**config.mk**
```make
export PLATFORM = asap7
export DESIGN_NAME = bcd_mod_counter
export DESIGN_NICKNAME = d
export VERILOG_FILES = /design/src/rtl/bcd_mod_counter.sv
export SDC_FILE = /design/constraint.sdc
export NUM_CORES = 1
export LEC_CHECK = 0
export BUFFER_PORTS_ARGS = -buffer_cell BUFx2_ASAP7_75t_R
export CORE_MARGIN = 1
export CORE_UTILIZATION = 49
export CORNER = BC
export CTS_CLUSTER_SIZE = 20
export DETAILED_ROUTE_END_ITERATION = 16
export PLACE_DENSITY = 0.82
export REMOVE_ABC_BUFFERS = 1
export SLEW_MARGIN = 20
export SYNTH_ARGS = -nofsm -noshare
export SYNTH_HDL_FRONTEND = slang
export SYNTH_SLANG_ARGS = --single-unit
export TNS_END_PERCENT = 50
```
**constraint.sdc**
```tcl
# times in ps, capacitances in fF
create_clock -name CP -period 270 [get_ports CP]
set_clock_uncertainty 20 [all_clocks]
set_input_delay 81 -clock CP [delete_from_list [all_inputs] [get_ports CP]]
set_output_delay 81 -clock CP [all_outputs]
set_load 5 [all_outputs]
```
**src/rtl/bcd_mod_counter.sv**
```systemverilog
// Up/down BCD counter with programmable modulus, synchronous preset, combinational TC for cascading.
// Cnt/CO/ERR update one CP edge after inputs; TC is same-cycle; no backpressure (EN hold only).
module bcd_mod_counter #(
  parameter int DIGITS  = 2,
  parameter int MODULUS = 60
) (
  input  logic                CP,
  input  logic                nCR,
  input  logic                EN,
  input  logic                UP,
  input  logic                LD,
  input  logic [4*DIGITS-1:0] D,
  output logic [4*DIGITS-1:0] Cnt,
  output logic                TC,
  output logic                CO,
  output logic                ERR
);

  localparam int W = 4 * DIGITS;

  function automatic int pow10(input int n);
    int r;
    r = 1;
    for (int i = 0; i < n; i++) r = r * 10;
    return r;
  endfunction

  function automatic logic [W-1:0] to_bcd(input int v);
    logic [W-1:0] r;
    int           t;
    r = '0;
    t = v;
    for (int i = 0; i < DIGITS; i++) begin
      r[4*i +: 4] = 4'(t % 10);
      t = t / 10;
    end
    return r;
  endfunction

  generate
    if (DIGITS < 1 || DIGITS > 4 || MODULUS < 2 || MODULUS > pow10(DIGITS)) begin : g_bad_params
      $error("bcd_mod_counter: illegal DIGITS/MODULUS combination");
    end
  endgenerate

  localparam logic [W-1:0] MAX_BCD = to_bcd(MODULUS - 1);

  logic [W-1:0] cnt_inc;
  logic [W-1:0] cnt_dec;
  logic         carry;
  logic         borrow;
  logic         d_bcd_ok;
  logic         d_legal;
  logic         at_max;
  logic         at_zero;

  // Digit-serial carry/borrow ripple; digits past the first non-rolling one pass through.
  always_comb begin
    cnt_inc  = Cnt;
    cnt_dec  = Cnt;
    carry    = 1'b1;
    borrow   = 1'b1;
    d_bcd_ok = 1'b1;
    for (int i = 0; i < DIGITS; i++) begin
      if (carry) begin
        if (Cnt[4*i +: 4] == 4'd9) begin
          cnt_inc[4*i +: 4] = 4'd0;
        end else begin
          cnt_inc[4*i +: 4] = Cnt[4*i +: 4] + 4'd1;
          carry             = 1'b0;
        end
      end
      if (borrow) begin
        if (Cnt[4*i +: 4] == 4'd0) begin
          cnt_dec[4*i +: 4] = 4'd9;
        end else begin
          cnt_dec[4*i +: 4] = Cnt[4*i +: 4] - 4'd1;
          borrow            = 1'b0;
        end
      end
      if (D[4*i +: 4] > 4'd9) d_bcd_ok = 1'b0;
    end
  end

  // With every digit valid, BCD order matches plain unsigned order.
  assign d_legal = d_bcd_ok && (D <= MAX_BCD);
  assign at_max  = (Cnt == MAX_BCD);
  assign at_zero = (Cnt == '0);

  assign TC = nCR & EN & ~LD & ((UP & at_max) | (~UP & at_zero));

  always_ff @(posedge CP or negedge nCR) begin
    if (!nCR) begin
      Cnt <= '0;
      CO  <= 1'b0;
      ERR <= 1'b0;
    end else if (LD) begin
      CO <= 1'b0;
      if (d_legal) begin
        Cnt <= D;
        ERR <= 1'b0;
      end else begin
        Cnt <= '0;
        ERR <= 1'b1;
      end
    end else if (EN) begin
      if (UP) begin
        Cnt <= at_max ? '0 : cnt_inc;
        CO  <= at_max;
      end else begin
        Cnt <= at_zero ? MAX_BCD : cnt_dec;
        CO  <= at_zero;
      end
    end else begin
      CO <= 1'b0;
    end
  end

endmodule

```
==> impl_metrics.env, run 1 <==
export IMPL_clock_latency_ps=30
export IMPL_core_area_sq_um=27.7
export IMPL_io_pins=24
export IMPL_drive_gt1_share_pct=51.2
export IMPL_drt_initial_drc_count=48
export IMPL_hpwl_um=251
export IMPL_ctsLongestPathBuffers=2
export IMPL_layout_common_cells="BUFx2, BUFx3, DFFASRHQNx1, TIEHIx1, INVx1"
export IMPL_port_buffers=23
export IMPL_syn_area_per_cell_sq_um=0.127
export IMPL_vias=1300
export IMPL_combPwrFrac_pct=57.0
export IMPL_critPathMaxStageDelay_ps=52
export IMPL_power_switching_mw=0.104
export IMPL_p_int_mw=0.156
export IMPL_peakVddDrop_mv=5.91
export IMPL_powerDensity_mw_per_mm2=13900
export IMPL_max_freq_ghz=3.38
export IMPL_seqPwrFrac_pct=23.1
export IMPL_yosysTopAreaCell="DFFASRHQNx1"
export IMPL_p_leak_nw=10.9
export IMPL_yosys_warnings=1
export IMPL_synth_area_sq_um=14.6
export IMPL_grt_ovfl_total=0
export IMPL_rsz0062_at_grt="true"
export IMPL_slowest_stage="DFFASRHQNx1"
export IMPL_grt_usage_pct=6.76
export IMPL_h_tree_depth=1
export IMPL_hold_ws_ps=19.7
export IMPL_startpoint_type="register"
export IMPL_crit_path_cell_trace="NOR2x1, AND3x1, AND5x1, OA211x2, AND2x4, BUFx6f"
export IMPL_synth_top_area_share_pct=25.9
export IMPL_via_per_inst=6.50
export IMPL_setup_viol=1
export IMPL_synth_cells=115
export IMPL_yosys_register_bits=10
export IMPL_swShare_pct=40.1
export IMPL_cts_tree="done"
export IMPL_final_fill_count=157
export IMPL_cts_root_buf="BUFx2"
export IMPL_die_height_um=7.46
export IMPL_critPathLaunch="Cnt[0]$_DFFE_PN0P_"
export IMPL_syn_to_final_growth_pct=27.8
export IMPL_crit_type="reg -> out"
export IMPL_place_inst=192
export IMPL_drv_cap=0
export IMPL_status="complete, but fails checks"
export IMPL_crit_arrival_ps=195
export IMPL_fin_ws_ps=-26.1
export IMPL_multi_input_area_sq_um=8.50
export IMPL_cts_buffers_inserted=3
export IMPL_worstMarginPinSlew_ps=43.6
export IMPL_hold_class="reg -> reg"
export IMPL_synth_area_leaders="DFFASRHQNx1, BUFx6f, OA211x2, OAI21x1, NAND2x1"
export IMPL_grt_max_degree=13
export IMPL_ctsHoldBuffers=0
export IMPL_mostFrequentLayoutCell="BUFx2"
export IMPL_rows=19
export IMPL_clkTransAtPathRegs_ps=15
export IMPL_dr_pass1_iters=2
export IMPL_fin_crit_ps=296
export IMPL_r2r_start="Cnt[0]$_DFFE_PN0P_"
export IMPL_start_util_pct=52.7
export IMPL_routed_wl_um=308
export IMPL_hold_viol_final=0
export IMPL_synth_distinct_cells=37
export IMPL_nets=176
export IMPL_clkPwrFrac_pct=19.9
export IMPL_cts_sinks=10
export IMPL_slew_headroom_pct=86.4
export IMPL_fin_crit_sh_pct=110
export IMPL_worstHoldStart="ERR$_DFFE_PN0P_"
export IMPL_n_antenna_cell=0
export IMPL_finalNonFillerCells=200
export IMPL_dieWidth_um=7.46
export IMPL_violations="setup timing"
export IMPL_cp_max_fo=4
export IMPL_dieArea_sq_um=55.7
export IMPL_detail_route_wl_per_cell_um=1.54
export IMPL_grt_pass1_wl_um=514
export IMPL_fin_util_pct=67.4
export IMPL_drc_errors=0
export IMPL_required_ps=169
export IMPL_critPathCaptureType="primary output"
export IMPL_grt_pass1_vias=1241
export IMPL_place_congestion=0.489
export IMPL_seq_area_sq_um=3.79
export IMPL_detail_route_antenna_nets=0
export IMPL_seq_area_frac_synth_pct=25.9
export IMPL_finalMaxSlewViolations=0
## sequential cells by signal, indices dropped and copies added, names as in the netlist
| register | flops |
|---|---|
| Cnt | 8 |
| ERR | 1 |
| CO | 1 |
## repair_timing
item | 4_1_cts | 5_1_grt
pin swaps | 3 | 0
setup buffers | 3 | 1
endpoints found under the setup margin | 1 | 1
gates resized for setup | 3 | 0
endpoints found under the hold margin | 0 | 0
## layer usage
| layer | GRT usage [%] | up-vias | wire length (um) |
|---|---|---|---|
| M5 | 1.03 | 0 | 7 |
| M4 | 3.41 | 9 | 35 |
| M2 | 13.2 | 707 | 102 |
| M3 | 15.0 | 87 | 163 |
| M1 | - | 497 | - |
| M7 | 0 | - | 0 |
| M6 | 0 | 0 | 0 |
## layout make-up
type / instances / area share, %
tap: 38 / 5.93
tie: 10 / 2.34
sequential: 10 / 20.3
inverter: 14 / 3.67
clock buffer: 4 / 2.11
timing repair buffer: 46 / 20.1
multi-input combinational: 78 / 45.5
## worst paths after layout
check,endpoint,slack (ps),depth (start not counted)
min in group asynchronous,CO$_DFF_PN0_,38,2
worst max register to register,Cnt[6]$_DFFE_PN0P_,60,8
max in group asynchronous,Cnt[3]$_DFFE_PN0P_,178,2
worst max-delay path,TC,-26,6
worst min-delay path,ERR$_DFFE_PN0P_,20,1
worst min register to register,ERR$_DFFE_PN0P_,20,1
## cell usage after synthesis
master and n:
AND2x4 1, OR4x1 1, NOR2x1 5, AND2x2 2, OR5x1 1, OAI21x1 6
AO22x1 2, OAI22x1 2, BUFx8 1, XOR2x2 2, INVx3 1, BUFx2 1
NAND2x1 7, AO221x2 1, XNOR2x2 2, BUFx6f 7, BUFx4f 2, INVx1 10
OA211x2 6, OR3x1 3, DFFASRHQNx1 10, AND4x1 3, AND5x1 4, AOI21x1 3
OR4x2 1, AND3x1 4, AO21x2 1, TIEHIx1 1, OA222x2 1, AND3x2 1
AO21x1 6, OA21x2 6, AO32x1 2, OR3x2 2, INVx2 3, BUFx3 1
AND4x2 3
## metrics by stage
step / power [mW] / cell area [sq um] / setup TNS [ps] / setup WS, ps
finish: 0.260 / 18.7 / -26.1 / -26.1
global route: 0.267 / 18.7 / -29.2 / -29.2
CTS: 0.259 / 18.6 / -23.4 / -23.4
detailed placement: 0.206 / 17.9 / -28.1 / -28.1
global placement: 0.204 / 17.9 / -26.9 / -26.9
floorplan: 0.163 / 13.4 / -7.44 / -7.44
## cells by family after synthesis
kind of cell | count (synthesis) | synth area share, %
simple gates | 38 | 25.6
other cells | 1 | 0.299
compound gates | 36 | 28.1
xor+xnor | 4 | 4.39
flops | 10 | 25.9
buf+inv | 26 | 15.6
## power groups by stage
| stage | Sequential (mW) | Combinational, mW | Clock, mW |
|---|---|---|---|
| floorplan | 0.0729 | 0.0896 | 0 |
| global placement | 0.0610 | 0.143 | 0 |
| detailed placement | 0.0611 | 0.145 | 0 |
| CTS | 0.0600 | 0.147 | 0.0520 |
| global route | 0.0606 | 0.153 | 0.0535 |
| finish | 0.0600 | 0.148 | 0.0517 |
## worst max-delay path, delay by kind of cell (launching register included)
family | cells | cell delay [ps]
and+or+nand+nor | 4 | 77
buffers and inverters | 1 | 13
AOI/OAI and AO/OA | 1 | 22
DFF | 1 | 52
Note: power is estimated with default switching activity, not from simulation.
==> run 2, diff against run 1 <==
CORE_UTILIZATION = 45   (was 49)
PLACE_DENSITY = 0.76   (was 0.82)
TNS_END_PERCENT = 5   (was 50)
==> impl_metrics.env, run 2 (synthesis gave the netlist of run 1 again) <==
export IMPL_clkPwrFrac_pct=13.6
export IMPL_grt_ovfl_total=0
export IMPL_largest_reg_flops=8
export IMPL_detail_route_antenna_nets=0
export IMPL_fin_util_pct=59.8
export IMPL_hold_viol_final=0
export IMPL_core_area_sq_um=30.6
export IMPL_cts_root_buf="BUFx2"
export IMPL_drive_gt1_share_pct=50.0
export IMPL_critPathCaptureType="primary output"
export IMPL_setup_viol=1
export IMPL_drt_initial_drc_count=28
export IMPL_finalMaxSlewViolations=0
export IMPL_total_power_mw=0.240
export IMPL_syn_to_final_growth_pct=25.3
export IMPL_drc_errors=0
export IMPL_drv_cap=0
export IMPL_powerDensity_mw_per_mm2=13100
export IMPL_clkTransAtPathRegs_ps=13
export IMPL_reg_top3="Cnt: 8 flops, CO: 1 flops, ERR: 1 flops"
export IMPL_mostFrequentLayoutCell="BUFx2"
export IMPL_grt_max_degree=13
export IMPL_p_leak_nw=10.5
export IMPL_cts_tree="done"
export IMPL_startpoint_type="register"
export IMPL_wl_m2_um=108
export IMPL_design_area_sq_um=18.3
export IMPL_io_pins=24
export IMPL_vias=1218
export IMPL_via_per_inst=6.15
export IMPL_status="complete, but fails checks"
export IMPL_violations="setup timing"
export IMPL_rsz0062_at_grt="true"
export IMPL_crit_arrival_ps=197
export IMPL_slew_headroom_pct=86.6
export IMPL_final_fill_count=181
export IMPL_hold_class="reg -> reg"
export IMPL_placed_area_sq_um=18.0
export IMPL_place_inst=195
export IMPL_finalNonFillerCells=198
export IMPL_hpwl_um=249
export IMPL_grt_pass1_vias=1220
export IMPL_combPwrFrac_pct=61.1
export IMPL_h_tree_depth=1
export IMPL_fin_crit_sh_pct=110
export IMPL_fin_crit_ps=298
export IMPL_rows=20
export IMPL_detail_route_wl_per_cell_um=1.49
export IMPL_crit_type="reg -> out"
export IMPL_grt_usage_pct=6.53
export IMPL_start_util_pct=47.7
export IMPL_cts_buffers_inserted=3
export IMPL_seqPwrFrac_pct=25.3
export IMPL_dieWidth_um=7.70
export IMPL_dieArea_sq_um=59.2
export IMPL_power_switching_mw=0.101
export IMPL_max_freq_ghz=3.36
export IMPL_dr_pass1_iters=3
export IMPL_grt_pass1_wl_um=508
export IMPL_fin_ws_ps=-27.8
export IMPL_ctsHoldBuffers=0
export IMPL_swShare_pct=42.1
export IMPL_port_buffers=23
export IMPL_clock_latency_ps=29
export IMPL_required_ps=169
export IMPL_p_int_mw=0.139
export IMPL_post_cts_repair_setup_buffers=0
export IMPL_cp_max_fo=4
export IMPL_cts_sinks=10
export IMPL_wl_m4_um=28
export IMPL_layout_common_cells="BUFx2, BUFx3, DFFASRHQNx1, TIEHIx1, INVx1"
export IMPL_peakVddDrop_mv=5.65
export IMPL_routed_wl_um=296
export IMPL_die_height_um=7.70
export IMPL_worstMarginPinSlew_ps=43.0
export IMPL_wl_m3_um=145
export IMPL_largest_register="Cnt"
export IMPL_n_antenna_cell=0
export IMPL_tns_ps=-27.8
export IMPL_nets=173
export IMPL_ctsLongestPathBuffers=2
export IMPL_place_congestion=0.468
[run 2: worst paths after layout]
| kind | startpoint | end | slack, ps | depth (start not counted) |
|---|---|---|---|---|
| worst max-delay path | Cnt[0]$_DFFE_PN0P_ | TC | -28 | 6 |
| worst min-delay path | ERR$_DFFE_PN0P_ | ERR$_DFFE_PN0P_ | 20 | 1 |
| worst max register to register | Cnt[0]$_DFFE_PN0P_ | Cnt[1]$_DFFE_PN0P_ | 65 | 6 |
| worst min register to register | ERR$_DFFE_PN0P_ | ERR$_DFFE_PN0P_ | 20 | 1 |
| max in group asynchronous | nCR | Cnt[0]$_DFFE_PN0P_ | 176 | 2 |
| min in group asynchronous | nCR | CO$_DFF_PN0_ | 40 | 2 |
[run 2: through the flow]
step	hold WS [ps]	setup WS (ps)
after global routing	21.7	-32.8
after global placement	19.7	-26.2
after floorplan	18.4	-7.44
after detailed placement	20.7	-26.8
final	19.9	-27.8
after CTS	20.9	-27.5
[run 2: worst max-delay path, stage by stage (launching register included)]
cell	delay, ps
DFFASRHQNx1	52
NOR2x1	14
AND3x1	24
AND5x1	28
OA211x2	22
AND2x4	14
BUFx6f	13
[run 2: what timing repair did]
item / 4_1_cts / 5_1_grt
endpoints found under the setup margin: 1 / 1
gates cloned: 0 / 0
gates resized for setup: 3 / 0
pin swaps: 3 / 0
[run 2: layout make-up]
class	instances	area [sq um]	area share [%]
Tap cell	40	1.17	6.37
Tie cell	10	0.437	2.39
Multi-Input combinational cell	78	8.50	46.5
Clock buffer	3	0.219	1.20
Inverter	14	0.685	3.75
Sequential cell	10	3.79	20.7
Timing Repair Buffer	43	3.50	19.1
[run 2: power groups by stage]
stage | registers [mW] | logic [mW] | clock network [mW]
finish | 0.0607 | 0.146 | 0.0326
global route | 0.0611 | 0.152 | 0.0351
CTS | 0.0606 | 0.147 | 0.0328
detailed placement | 0.0612 | 0.146 | 0
global placement | 0.0612 | 0.145 | 0
floorplan | 0.0729 | 0.0896 | 0
[run 2: per-layer routing]
metal | track usage (%) | vias up | share of wire [%]
M1 | - | 490 | -
M2 | 14.2 | 641 | 36
M3 | 12.8 | 74 | 49
M4 | 1.41 | 13 | 9.5
M5 | 3.46 | 0 | 5.1
M6 | 0 | 0 | 0
M7 | 0 | - | 0
==> run 3, diff against run 2 <==
ABC_AREA = 1   (was default)
PLACE_DENSITY = 0.73   (was 0.76)
clock period = 277 ps   (was 270 ps; I/O delays follow)
==> impl_metrics.env, run 3 <==
export IMPL_rsz0062_at_grt="true"
export IMPL_seq_area_frac_synth_pct=23.9
export IMPL_yosys_register_bits=10
export IMPL_hold_class="reg -> reg"
export IMPL_ctsLongestPathBuffers=2
export IMPL_synth_ff_type="DFFASRHQNx1"
export IMPL_reg_top3="Cnt: 8 flops, CO: 1 flops, ERR: 1 flops"
export IMPL_drc_errors=0
export IMPL_design_area_sq_um=20.5
export IMPL_synth_cells=130
export IMPL_synth_compound_area_share_pct=25.8
export IMPL_cts_buffers_inserted=3
export IMPL_layout_common_cells="BUFx2, NAND2x1, BUFx3, NOR2x1, OAI21x1"
export IMPL_via_per_inst=5.68
export IMPL_die_height_um=7.93
export IMPL_clock_latency_ps=30
export IMPL_ctsHoldBuffers=0
export IMPL_synth_xor_area_share_pct=3.04
export IMPL_grt_pass1_wl_um=536
export IMPL_crit_type="reg -> out"
export IMPL_io_pins=24
export IMPL_synthArstFlopShare_pct=100
export IMPL_routed_wl_um=319
export IMPL_nets=194
export IMPL_cts_tree="done"
export IMPL_slowest_stage="DFFASRHQNx1"
export IMPL_crit_path_cell_trace="NAND2x2, NOR3x2, AOI21x1, INVx1, AND4x1, BUFx3"
export IMPL_placed_area_sq_um=19.5
export IMPL_n_antenna_cell=0
export IMPL_vias=1256
export IMPL_dr_pass1_iters=2
export IMPL_critPathMaxStageDelay_ps=57
export IMPL_drt_initial_drc_count=11
export IMPL_p_leak_nw=11.6
export IMPL_synth_area_sq_um=15.8
export IMPL_max_freq_ghz=3.60
export IMPL_finalMaxSlewViolations=0
export IMPL_status="complete, but fails checks"
export IMPL_drive_gt1_share_pct=43.6
export IMPL_largest_register="Cnt"
export IMPL_fin_crit_ps=278
export IMPL_worstMarginPinSlew_ps=52.8
export IMPL_cts_root_buf="BUFx2"
export IMPL_violations="setup timing"
export IMPL_place_congestion=0.470
export IMPL_hold_viol_final=0
export IMPL_synth_comb_area_leader="simple AND/OR/NAND/NOR gates"
export IMPL_hpwl_um=273
export IMPL_power_switching_mw=0.175
export IMPL_start_util_pct=47.4
export IMPL_h_tree_depth=1
export IMPL_syn_to_final_growth_pct=29.7
export IMPL_syn_area_per_cell_sq_um=0.122
export IMPL_swShare_pct=49.9
export IMPL_detail_route_wl_per_cell_um=1.44
export IMPL_peakVddDrop_mv=7.44
export IMPL_mostFrequentLayoutCell="BUFx2"
export IMPL_port_buffers=23
export IMPL_p_int_mw=0.176
export IMPL_fin_ws_ps=-0.720
export IMPL_clkPwrFrac_pct=9.7
export IMPL_grt_max_degree=11
export IMPL_cts_sinks=10
export IMPL_synth_distinct_cells=27
export IMPL_synth_simple_area_share_pct=34.8
export IMPL_largest_reg_flops=8
export IMPL_synth_most_common_cell="NAND2x1"
export IMPL_crit_arrival_ps=175
export IMPL_clkTransAtPathRegs_ps=15
export IMPL_core_area_sq_um=33.4
export IMPL_combPwrFrac_pct=70.6
export IMPL_critPathCaptureType="primary output"
export IMPL_synthAdderAreaFrac_pct=0
export IMPL_detail_route_antenna_nets=0
export IMPL_synth_area_leaders="DFFASRHQNx1, NAND2x1, OAI21x1, NOR2x1, AOI21x1"
export IMPL_synth_top_area_share_pct=23.9
export IMPL_grt_pass1_vias=1208
export IMPL_cp_max_fo=5
export IMPL_dieWidth_um=7.93
export IMPL_place_ws_ps=12.9
export IMPL_startpoint_type="register"
export IMPL_grt_usage_pct=7.05
export IMPL_drv_cap=0
export IMPL_powerDensity_mw_per_mm2=17100
export IMPL_yosysTopAreaCell="DFFASRHQNx1"
export IMPL_grt_ovfl_total=0
export IMPL_slew_headroom_pct=83.5
export IMPL_yosys_warnings=1
export IMPL_rows=21
export IMPL_fin_crit_sh_pct=100
export IMPL_dieArea_sq_um=62.9
export IMPL_setup_viol=1
export IMPL_synthTopCellsByCount="NAND2x1, NOR2x1, OAI21x1, DFFASRHQNx1, AOI21x1"
export IMPL_seqPwrFrac_pct=19.7
export IMPL_required_ps=174
## run 3: layout make-up
cell class              instances  area [sq um]
fillers                       197          12.8
inverters                      21          1.24
clock buffers                   3         0.219
repair buffers                 43          3.56
flip-flops and latches         10          3.79
well taps                      42          1.22
multi-input cells              92          10.1
tie cells                      10         0.437
## run 3: metrics by stage
stage	instances	util (%)	total power, mW	TNS (ps)	hold slack (ps)
4_1_cts	221	61.6	0.351	-0.495	20.3
3_3_place_gp	210	58.4	0.296	0	19.6
6_report	221	61.6	0.351	-0.720	20.1
3_5_place_dp	210	58.4	0.299	0	20.1
5_1_grt	221	61.6	0.364	-5.29	21.8
2_1_floorplan	133	-	0.245	0	18.3
## run 3: kinds of logic after synthesis
group,after synthesis
xor gates and xnor gates,3
DFF,10
and+or+nand+nor,54
buffers and inverters,27
AOI/OAI and AO/OA,35
other,1
## run 3: power groups by stage
stage | logic, mW | clock network [mW] | registers [mW]
final | 0.248 | 0.0341 | 0.0690
after CTS | 0.248 | 0.0343 | 0.0691
after floorplan | 0.160 | 0 | 0.0843
after detailed placement | 0.219 | 0 | 0.0793
after global placement | 0.217 | 0 | 0.0788
after global routing | 0.258 | 0.0362 | 0.0700
## run 3: worst paths after layout
kind | start | end | slack (ps) | depth (start not counted)
max in group asynchronous | nCR | Cnt[6]$_DFFE_PN0P_ | 182 | 2
setup reg to reg | Cnt[1]$_DFFE_PN0P_ | Cnt[5]$_DFFE_PN0P_ | 72 | 8
hold reg to reg | ERR$_DFFE_PN0P_ | ERR$_DFFE_PN0P_ | 20 | 1
min in group asynchronous | nCR | CO$_DFF_PN0_ | 43 | 2
setup / recovery | Cnt[1]$_DFFE_PN0P_ | TC | -0.7 | 6
hold / removal | ERR$_DFFE_PN0P_ | ERR$_DFFE_PN0P_ | 20 | 1
## run 3: what timing repair did
| action | CTS | global route |
|---|---|---|
| setup buffers | 8 | 0 |
| gates resized for setup | 1 | 0 |
| endpoints found under the setup margin | 1 | 1 |
| pin swaps | 3 | 2 |
## run 3: critical path, delay by kind of cell (launching register included)
| family | cells | cell delay [ps] |
|---|---|---|
| AO/OA/AOI/OAI | 1 | 11 |
| buffers and inverters | 2 | 28 |
| flip-flops | 1 | 57 |
| AND/OR/NAND/NOR | 3 | 47 |
## run 3: per-layer routing
| layer | GRT usage (%) | wire length [um] |
|---|---|---|
| M2 | 14.9 | 113 |
| M4 | 2.82 | 27 |
| M6 | 0 | 0 |
| M7 | 0 | 0 |
| M5 | 2.57 | 16 |
| M3 | 14.2 | 161 |
